**config.mk**
```make
export PLATFORM = asap7
export DESIGN_NAME = schmitt_trigger_bank
export DESIGN_NICKNAME = d
export VERILOG_FILES = /design/src/rtl/schmitt_trigger_bank.sv
export SDC_FILE = /design/constraint.sdc
export NUM_CORES = 1
export LEC_CHECK = 0
export ABC_AREA = 1
export BUFFER_PORTS_ARGS = -buffer_cell BUFx2_ASAP7_75t_R
export CAP_MARGIN = 20
export CORE_MARGIN = 3
export CORE_UTILIZATION = 30
export CORNER = WC
export DETAILED_ROUTE_END_ITERATION = 16
export SYNTH_ARGS = -nofsm -noshare
export SYNTH_HDL_FRONTEND = slang
export SYNTH_SLANG_ARGS = --single-unit
```
**constraint.sdc**
```tcl
# times in ps, capacitances in fF
create_clock -name i_clk -period 455 [get_ports i_clk]
set_input_delay 45.5 -clock i_clk [delete_from_list [all_inputs] [get_ports i_clk]]
set_output_delay 45.5 -clock i_clk [all_outputs]
set_load 2 [all_outputs]
```
**src/rtl/schmitt_trigger_bank.sv**
```systemverilog
// Multi-channel hysteresis filter: optional input synchronizer, then a per-channel
// qualification FSM with independent rise/fall lengths, gated by a sample tick.
module schmitt_trigger_bank #(
  parameter int unsigned p_channels = 4,
  parameter int unsigned p_rise_len = 5,
  parameter int unsigned p_fall_len = 3,
  parameter int unsigned p_sync     = 2
) (
  input  logic                  i_clk,
  input  logic                  i_rst,
  input  logic                  i_tick,
  input  logic [p_channels-1:0] i_in,
  output logic [p_channels-1:0] o_out,
  output logic [p_channels-1:0] o_rise,
  output logic [p_channels-1:0] o_fall,
  output logic [p_channels-1:0] o_busy
);

  localparam int unsigned MAX_LEN = (p_rise_len > p_fall_len) ? p_rise_len : p_fall_len;
  localparam int unsigned CW      = $clog2(MAX_LEN + 1);
  localparam int unsigned SW      = (p_sync > 0) ? $clog2(p_sync + 1) : 1;

  typedef enum logic [2:0] {
    ST_INIT = 3'd0,
    ST_LOW  = 3'd1,
    ST_RISE = 3'd2,
    ST_HIGH = 3'd3,
    ST_FALL = 3'd4
  } state_e;

  logic [p_channels-1:0] s;

  generate
    if (p_sync > 0) begin : g_sync
      logic [p_channels-1:0] sync_q [p_sync];
      logic [p_channels-1:0] sync_d [p_sync];

      always_comb begin
        sync_d[0] = i_in;
        for (int i = 1; i < int'(p_sync); i++) sync_d[i] = sync_q[i-1];
      end

      always_ff @(posedge i_clk) begin
        for (int i = 0; i < int'(p_sync); i++) begin
          if (i_rst) sync_q[i] <= '0;
          else       sync_q[i] <= sync_d[i];
        end
      end

      assign s = sync_q[p_sync-1];
    end else begin : g_bypass
      assign s = i_in;
    end
  endgenerate

  // Shared settle counter: INIT channels wait until the synchronizer has flushed.
  logic [SW-1:0] settle_q, settle_d;
  logic          settle_done;

  assign settle_done = (settle_q == SW'(p_sync));

  always_comb begin
    settle_d = settle_done ? settle_q : settle_q + SW'(1);
  end

  state_e                state_q [p_channels];
  state_e                state_d [p_channels];
  logic [CW-1:0]         cnt_q   [p_channels];
  logic [CW-1:0]         cnt_d   [p_channels];
  logic [p_channels-1:0] out_q, out_d, rise_q, rise_d, fall_q, fall_d, busy_q, busy_d;

  always_comb begin
    out_d  = '0;
    rise_d = '0;
    fall_d = '0;
    busy_d = '0;
    for (int c = 0; c < int'(p_channels); c++) begin
      state_d[c] = state_q[c];
      cnt_d[c]   = cnt_q[c];
      if (i_tick) begin
        case (state_q[c])
          ST_INIT: begin
            if (settle_done) state_d[c] = s[c] ? ST_HIGH : ST_LOW;
            cnt_d[c] = '0;
          end
          ST_LOW: begin
            if (s[c]) begin
              if (p_rise_len == 1) begin
                state_d[c] = ST_HIGH;
                rise_d[c]  = 1'b1;
              end else begin
                state_d[c] = ST_RISE;
                cnt_d[c]   = CW'(1);
              end
            end
          end
          ST_RISE: begin
            if (!s[c]) begin
              state_d[c] = ST_LOW;
              cnt_d[c]   = '0;
            end else if (cnt_q[c] == CW'(p_rise_len - 1)) begin
              state_d[c] = ST_HIGH;
              cnt_d[c]   = '0;
              rise_d[c]  = 1'b1;
            end else begin
              cnt_d[c] = cnt_q[c] + CW'(1);
            end
          end
          ST_HIGH: begin
            if (!s[c]) begin
              if (p_fall_len == 1) begin
                state_d[c] = ST_LOW;
                fall_d[c]  = 1'b1;
              end else begin
                state_d[c] = ST_FALL;
                cnt_d[c]   = CW'(1);
              end
            end
          end
          ST_FALL: begin
            if (s[c]) begin
              state_d[c] = ST_HIGH;
              cnt_d[c]   = '0;
            end else if (cnt_q[c] == CW'(p_fall_len - 1)) begin
              state_d[c] = ST_LOW;
              cnt_d[c]   = '0;
              fall_d[c]  = 1'b1;
            end else begin
              cnt_d[c] = cnt_q[c] + CW'(1);
            end
          end
          default: begin
            state_d[c] = ST_INIT;
            cnt_d[c]   = '0;
          end
        endcase
      end
      // Outputs are derived from the next state so they change with the transition edge.
      out_d[c]  = (state_d[c] == ST_HIGH) || (state_d[c] == ST_FALL);
      busy_d[c] = (state_d[c] == ST_RISE) || (state_d[c] == ST_FALL);
    end
  end

  always_ff @(posedge i_clk) begin
    if (i_rst) begin
      settle_q <= '0;
      out_q    <= '0;
      rise_q   <= '0;
      fall_q   <= '0;
      busy_q   <= '0;
      for (int c = 0; c < int'(p_channels); c++) begin
        state_q[c] <= ST_INIT;
        cnt_q[c]   <= '0;
      end
    end else begin
      settle_q <= settle_d;
      out_q    <= out_d;
      rise_q   <= rise_d;
      fall_q   <= fall_d;
      busy_q   <= busy_d;
      for (int c = 0; c < int'(p_channels); c++) begin
        state_q[c] <= state_d[c];
        cnt_q[c]   <= cnt_d[c];
      end
    end
  end

  assign o_out  = out_q;
  assign o_rise = rise_q;
  assign o_fall = fall_q;
  assign o_busy = busy_q;

endmodule

```
==> results of run 1 <==
==> synthesized netlist by cell type, drive strengths merged, types with 3 or more instances <==
master / number
DFFHQN: 50
INV: 78
AO21: 13
NAND2: 57
AOI21: 28
OAI21: 36
AND3: 13
NOR3: 5
XNOR2: 4
AND4: 4
NOR2: 62
OA21: 18
NAND3: 9
XOR2: 3
BUF: 21
AND2: 18
==> area by class of cell <==
| cell class | count | area [um2] |
|---|---|---|
| fillers | 754 | 107 |
| flip-flops and latches | 50 | 14.6 |
| well taps | 92 | 2.68 |
| repair buffers | 28 | 2.04 |
| multi-input cells | 272 | 28.8 |
| inverters | 78 | 3.66 |
| clock inverters | 1 | 0.0729 |
| clock buffers | 7 | 0.656 |
==> worst max-delay path, delay by kind of cell, from the launching register on <==
| family | cells | cell delay (ps) |
|---|---|---|
| AOI/OAI and AO/OA | 3 | 134 |
| and+or+nand+nor | 3 | 70 |
| buffers and inverters | 1 | 44 |
| DFF | 1 | 125 |
==> final timing paths <==
kind | startpoint | to | depth (start not counted) | slack [ps]
worst max-delay path | state_q[1][2] | o_busy[1] | 7 | 63
worst min register to register | g_sync.sync_q[0][3] | g_sync.sync_q[1][3] | 1 | 72
worst max register to register | state_q[1][2] | o_busy[1] | 7 | 63
worst min-delay path | i_in[1] | g_sync.sync_q[0][1] | 3 | 11
==> power by group <==
part           total [uW]  leakage, uW  internal (uW)  switching, uW
Sequential            115        0.133            107           7.65
Combinational        48.9        0.485           18.9           29.6
Clock                52.6       0.0112           19.7           32.9
==> sequential cells by signal, indices dropped and copies added (netlist names) <==
signal and count:
cnt_q 12, o_out 4, state_q 12, settle_q 2
o_busy 4, o_rise 4, g_sync.sync_q 8, o_fall 4
==> cells by family after synthesis <==
logic type / count (synthesis) / share of synthesized area (%)
and+or+nand+nor: 169 / 34.0
AOI/OAI and AO/OA: 96 / 21.2
buffers and inverters: 99 / 13.3
xor gates and xnor gates: 7 / 2.30
DFF: 50 / 29.1
==> layer usage <==
layer / vias up / track usage [%] / routed length, um
M7: - / 0 / 0
M2: 1653 / 6.19 / 339
M3: 109 / 5.97 / 420
M6: 0 / 0 / 0
M1: 1320 / - / -
M4: 22 / 1.21 / 70
M5: 0 / 0.650 / 15
==> through the flow <==
stage	cells	setup WS, ps	hold WS (ps)	utilization, %	area, um2
2_1_floorplan	421	98.5	56.5	-	50.0
3_3_place_gp	516	71.4	72.0	32.2	51.5
3_5_place_dp	516	64.2	73.6	32.2	51.5
4_1_cts	528	62.6	9.39	32.9	52.5
5_1_grt	528	43.6	7.71	32.9	52.5
6_report	528	63.0	11.0	32.9	52.5
==> results.yml, run 1 <==
setup_path:
  path_cells: "INVx3 -> NOR2x1 -> AOI21x1 -> NAND2x1 -> OAI21x1 -> OAI21x1 -> NOR2x2"
  crit_arrival_ps: 460
  start_kind: "flip-flop"
  criticalPathCategory: "flip-flop to flip-flop"
  cp-end-kind: "flip-flop"
  crit_top_cell: "OAI21x1"
  crit_fanout: 6
  cp_slowest_stage_delay_ps: 125
  critPathRequiredTime_ps: 523
  cp_slowest_cell: "DFFHQNx1"
pwr:
  power_uw: 217
  powerDensity_nw_per_um2: 4130
  power_leakage_uw: 0.629
  vdd_drop_max_uv: 1470
route:
  first_iter_violations: 34
  viasPerCell: 5.88
  wl_um: 845
  dr.pass1.iters: 3
  vias: 3104
  wl_per_cell_um: 1.60
  ant_nets: 0
  drc: 0
clock_network:
  clk_latency_ps: 85
  cts-hold-fix-buffers: 4
  cts_setup_buffers: 0
  cts.sinks: 50
  clk_pin_slew_ps: 43
  cts_htree_levels: 2
  clockBufferDepth: 2
  cts_tree: "done"
  cts_root_buffer: "BUFx4"
  numCtsBuffers: 5
  post_cts_resized: 0
sta:
  min_period_ps: 392
  hold_viol: 0
  tns_ps: 0
  setup_violations: 0
  finalCritPeriodShare_pct: 86.2
  rsz0062_at_grt: "no"
  skew_ps: 6.05
  max_freq_ghz: 2.55
  worstMarginPinSlew_ps: 197
  finalMaxSlewViolations: 0
  relSlewSlack_pct: 38.5
placement:
  hpwl_um: 660
  io_buffers: 22
  gp_congestion: 0.513
synth:
  synth.cell_area_um2: 50.0
  syn-num-nets: 428
  synthArstFlopShare_pct: 0
  postSynthCellCount: 421
  yosysWarnings: 1
  synth_top_area_share_pct: 29.1
  synth_cell_types: 30
  synth.largest_area_cell: "DFFHQNx1"
  synthFlopType: "DFFHQNx1"
  synth_seq_cells: 50
  avgSynthCellArea_um2: 0.119
  ys_top_cells_by_area: "DFFHQNx1, NOR2x1, NAND2x1"
  synth-seq-area-share_pct: 29.1
job:
  maxCapViolCount: 0
floorplanning:
  die_area_um2: 358
  core_um2: 160
  ios: 23
  placementRows: 46
  die_y_um: 18.9
  initial_core_util_pct: 31.3
  die_w_um: 18.9
final_layout:
  insertedDiodeCount: 0
  final_common_cell: "INVx1"
  most-common-layout-cells: "INVx1, NOR2x1, NAND2x1, DFFHQNx1, OAI21x1"
  nets: 442
  drive_gt1_share_pct: 24.3
  area_growth_pct: 4.87
global_routing:
  grt_max_degree: 28
  track_usage_pct: 2.90
  grt_pass1_vias: 3071
  grt_first_pass_wirelength_mm: 1.41
  overflow: 0
worst_hold_path:
  hp-class: "input pin to flip-flop"
status:
  status: "complete, no violations"
Note: power is estimated with default switching activity, not from simulation.
==> inputs of run 2 (changes only) <==
--- a/config.mk
+++ b/config.mk
@@ -8,10 +8,11 @@
 export ABC_AREA = 1
 export BUFFER_PORTS_ARGS = -buffer_cell BUFx2_ASAP7_75t_R
 export CAP_MARGIN = 20
-export CORE_MARGIN = 3
+export CORE_MARGIN = 1
 export CORE_UTILIZATION = 30
 export CORNER = WC
 export DETAILED_ROUTE_END_ITERATION = 16
+export PLACE_DENSITY = 0.46
 export SYNTH_ARGS = -nofsm -noshare
 export SYNTH_HDL_FRONTEND = slang
 export SYNTH_SLANG_ARGS = --single-unit
==> constraint.sdc (replaced) <==
# times in ps, capacitances in fF
create_clock -name i_clk -period 440 [get_ports i_clk]
set_input_delay 44 -clock i_clk [delete_from_list [all_inputs] [get_ports i_clk]]
set_output_delay 44 -clock i_clk [all_outputs]
set_load 2 [all_outputs]
==> run 2 against run 1 <==
Against the previous run:
- clock skew is 0.89 ps lower
- worst setup slack worse by 12 ps
- non-clock buffer count is 3 higher
- highest routed layer unchanged
- global-route usage is 2.0 points higher
- count of clock-buffer cells in the layout is 1 lower
==> results.yml, run 2 (synthesis results as in run 1) <==
final_layout:
  top_regs: "cnt_q x12, state_q x12, g_sync.sync_q x8"
  area_growth_pct: 5.21
  nets: 445
  final_common_cell: "INVx1"
  multi_input_area_um2: 28.8
  most-common-layout-cells: "INVx1, NOR2x1, NAND2x1, DFFHQNx1, OAI21x1"
  insertedDiodeCount: 0
  final_util_pct: 32.3
  n_fill_cell: 796
  drive_gt1_share_pct: 24.5
  seq_area_um2: 14.6
placement:
  io_buffers: 22
  hpwl_um: 631
  gp_congestion: 0.497
  dp_slack_ps: 50.9
worst_hold_path:
  hp-class: "input pin to flip-flop"
  holdPathStages: 2
route:
  first_iter_violations: 43
  m2Wirelength_um: 364
  wl_m4_um: 48
  vias: 3003
  wl_um: 839
  viasPerCell: 5.66
  ant_nets: 0
  dr_wl_m3_um: 409
  dr.pass1.iters: 2
  drc: 0
  wl_per_cell_um: 1.58
floorplanning:
  placementRows: 47
  die_w_um: 14.9
  die_y_um: 14.9
  initial_core_util_pct: 30.7
  ios: 23
  die_area_um2: 222
  core_um2: 163
clock_network:
  cts-hold-fix-buffers: 4
  clk_latency_ps: 87
  clockBufferDepth: 2
  cts_root_buffer: "BUFx4"
  numCtsBuffers: 5
  cts_htree_levels: 2
  post_cts_resized: 0
  cts_setup_buffers: 0
  clk_pin_slew_ps: 42
  cts.sinks: 50
  cts_tree: "done"
setup_path:
  crit_arrival_ps: 459
  start_kind: "flip-flop"
  cp-end-kind: "flip-flop"
  r2r.worst_path.cells: 7
  criticalPathCategory: "flip-flop to flip-flop"
  crit_fanout: 7
  critPathRequiredTime_ps: 511
sta:
  tns_ps: 0
  layout_setup_ws_ps: 51.4
  worstMarginPinSlew_ps: 204
  max_freq_ghz: 2.57
  skew_ps: 5.16
  finalMaxSlewViolations: 0
  rsz0062_at_grt: "no"
  relSlewSlack_pct: 36.2
  min_period_ps: 389
  finalCritPeriodShare_pct: 88.3
  hold_viol: 0
  setup_violations: 0
status:
  status: "complete, no violations"
global_routing:
  track_usage_pct: 4.91
  overflow: 0
  grt_pass1_vias: 3030
  grt_max_degree: 28
  grt_first_pass_wirelength_mm: 1.40
pwr:
  powerDensity_nw_per_um2: 4240
  power_leakage_uw: 0.631
  vdd_drop_max_uv: 1170
job:
  maxCapViolCount: 0
run 2: power breakdown:
group | switching [uW] | internal (uW)
Sequential | 7.89 | 111
Combinational | 30.7 | 19.8
Clock | 33.8 | 19.4
run 2: layer usage:
metal  share of wire (%)  GRT usage, %
M4                   5.7          1.95
M6                     0             0
M5                   2.0          1.21
M3                    49          9.77
M7                     0             0
M2                    43          10.9
run 2: final timing paths:
kind                            start                   to  slack, ps
setup / recovery        state_q[1][0]            o_busy[1]         51
hold / removal                  i_rst          cnt_q[1][1]          7
setup reg to reg        state_q[1][0]            o_busy[1]         51
hold reg to reg   g_sync.sync_q[0][0]  g_sync.sync_q[1][0]         72
run 2: layout make-up:
type | instances | share of cell area [%]
repair buffers | 31 | 4.29
flip-flops and latches | 50 | 27.7
multi-input cells | 272 | 54.7
well taps | 94 | 5.21
clock buffers | 6 | 1.19
inverters | 78 | 6.95
run 2: stage by stage:
step           std cells  area (um2)  hold slack (ps)  power (uW)
2_1_floorplan        421        50.0             55.0         172
3_5_place_dp         521        51.7             72.9         175
4_1_cts              531        52.6             4.84         226
5_1_grt              531        52.6            0.572         233
6_report             531        52.6             7.01         223
3_3_place_gp         521        51.7             72.5         175
run 2: worst max-delay path, cell delays in order (launching register included):
cell	delay, ps
DFFHQNx1	139
NAND2x2	47
NOR2x1	33
NAND2x1	34
NAND2x1	19
OAI21x1	44
OAI21x1	37
NOR2x2	18
==> inputs of run 3 (changes only) <==
--- a/config.mk
+++ b/config.mk
@@ -9,10 +9,10 @@
 export BUFFER_PORTS_ARGS = -buffer_cell BUFx2_ASAP7_75t_R
 export CAP_MARGIN = 20
 export CORE_MARGIN = 1
-export CORE_UTILIZATION = 30
+export CORE_UTILIZATION = 35
 export CORNER = WC
 export DETAILED_ROUTE_END_ITERATION = 16
-export PLACE_DENSITY = 0.46
+export PLACE_DENSITY = 0.54
 export SYNTH_ARGS = -nofsm -noshare
 export SYNTH_HDL_FRONTEND = slang
 export SYNTH_SLANG_ARGS = --single-unit
==> constraint.sdc (replaced) <==
# times in ps, capacitances in fF
create_clock -name i_clk -period 347 [get_ports i_clk]
set_input_delay 34.7 -clock i_clk [delete_from_list [all_inputs] [get_ports i_clk]]
set_output_delay 34.7 -clock i_clk [all_outputs]
set_load 2 [all_outputs]
==> run 3 against run 2 <==
Against the previous run:
- register-to-register slack got worse by 53 ps
- non-clock buffer count increased by 67
- die area down 12%
- the flow now finishes with violations (setup timing)
- largest cell class unchanged
- highest routed layer unchanged
- core utilization up 10 points
- worst hold slack gained 9.2 ps
- critical path type unchanged
==> results.yml, run 3 (synthesis results as in run 1) <==
setup_path:
  start_kind: "flip-flop"
  cp-end-kind: "flip-flop"
  crit_arrival_ps: 437
  reg2reg_from: "state_q[2][1]"
  critPathRequiredTime_ps: 436
  startpoint: "state_q[2][1]"
  crit_fanout: 4
  r2r.worst_path.cells: 8
  criticalPathCategory: "flip-flop to flip-flop"
final_layout:
  instances_no_fill: 591
  final_common_cell: "BUFx2"
  drive_gt1_share_pct: 36.0
  top_regs: "cnt_q x12, state_q x12, g_sync.sync_q x8"
  most-common-layout-cells: "BUFx2, INVx1, NAND2x1, DFFHQNx1, NOR2x1"
  insertedDiodeCount: 0
  nets: 512
  final_util_pct: 42.7
  area_growth_pct: 17.7
placement:
  gp_congestion: 0.518
  dp_cells: 557
  hpwl_um: 648
  io_buffers: 22
clock_network:
  cts_tree: "done"
  clk_latency_ps: 87
  clockBufferDepth: 2
  cts.sinks: 50
  numCtsBuffers: 5
  cts_root_buffer: "BUFx4"
  clk_pin_slew_ps: 41
  cts_htree_levels: 2
global_routing:
  overflow: 0
  grt_first_pass_wirelength_mm: 1.42
  track_usage_pct: 5.61
  grt_pass1_vias: 3319
  grt_max_degree: 17
floorplanning:
  die_area_um2: 195
  initial_core_util_pct: 36.3
  placementRows: 43
  die_w_um: 14.0
  ios: 23
  die_y_um: 14.0
  core_um2: 138
route:
  drc: 0
  dr.pass1.iters: 2
  viasPerCell: 5.62
  first_iter_violations: 34
  wl_m4_um: 32
  wl_per_cell_um: 1.40
  m2Wirelength_um: 344
  dr_wl_m3_um: 428
  vias: 3323
  ant_nets: 0
  wl_um: 829
sta:
  rsz0062_at_grt: "yes"
  hold_viol: 0
  worstMarginPinSlew_ps: 142
  relSlewSlack_pct: 55.8
  finalCritPeriodShare_pct: 100
  skew_ps: 5.35
  tns_ps: -1.23
  max_freq_ghz: 2.87
  layout_setup_ws_ps: -1.23
  min_period_ps: 348
  setup_violations: 1
  finalMaxSlewViolations: 0
pwr:
  power_leakage_uw: 0.774
  powerDensity_nw_per_um2: 5060
  power_uw: 298
  vdd_drop_max_uv: 2030
status:
  status: "finished with violations"
  violations: "setup timing"
worst_hold_path:
  hp-class: "input pin to flip-flop"
  hold_path.startpoint: "i_rst"
  holdPathStages: 4
job:
  maxCapViolCount: 0
run 3: per-layer routing:
layer	track usage [%]	part of all wire (%)	up-vias
M7	0	0	-
M1	-	-	1455
M2	11.7	41	1782
M3	11.8	52	66
M5	2.19	2.9	0
M6	0	0	0
M4	1.39	3.9	20
run 3: through the flow:
step / setup slack, ps / cell area, um2 / hold WS (ps)
final: -1.23 / 58.9 / 16.2
after CTS: -0.775 / 57.3 / 12.4
after detailed placement: -7.59 / 55.2 / 71.8
after global placement: -5.54 / 55.2 / 71.4
after global routing: -13.1 / 58.9 / 12.7
after floorplan: -9.53 / 50.1 / 45.7
run 3: repair_timing:
action,4_1_cts,5_1_grt
pin swaps,4,17
endpoints found under the setup margin,9,15
cloned,0,0
gates resized for setup,5,11
setup buffers,6,12
hold endpoints to repair,5,0
hold buffers,9,0
run 3: path summary, 6_finish.rpt:
path | slack [ps] | end
hold reg to reg | 72 | g_sync.sync_q[1][3]
setup reg to reg | -1 | o_out[2]
setup / recovery | -1 | o_out[2]
hold / removal | 16 | cnt_q[2][0]
run 3: cell type report:
type,instances,area (um2)
Fill cell,714,79.0
Multi-Input combinational cell,272,29.3
Sequential cell,50,14.6
Timing Repair Buffer,98,8.15
Inverter,78,3.67
Tap cell,86,2.51
Clock buffer,6,0.627
Clock inverter,1,0.0729
run 3: power breakdown:
group          switching [uW]  internal, uW  total [uW]  leakage [uW]
Combinational            47.6          35.1        83.3         0.631
Clock                    43.1          25.6        68.7        0.0112
Sequential               4.88           141         146         0.133
Total                    95.6           202         298         0.774
run 3: worst max-delay path, stage by stage, from the launching register on:
cell	delay, ps
DFFHQNx1	115
NAND2x2	50
NOR2x2	31
NAND2x1	26
OAI21x1	23
OAI21x1	36
INVx2	30
NOR2x2	21
NOR2x2	17
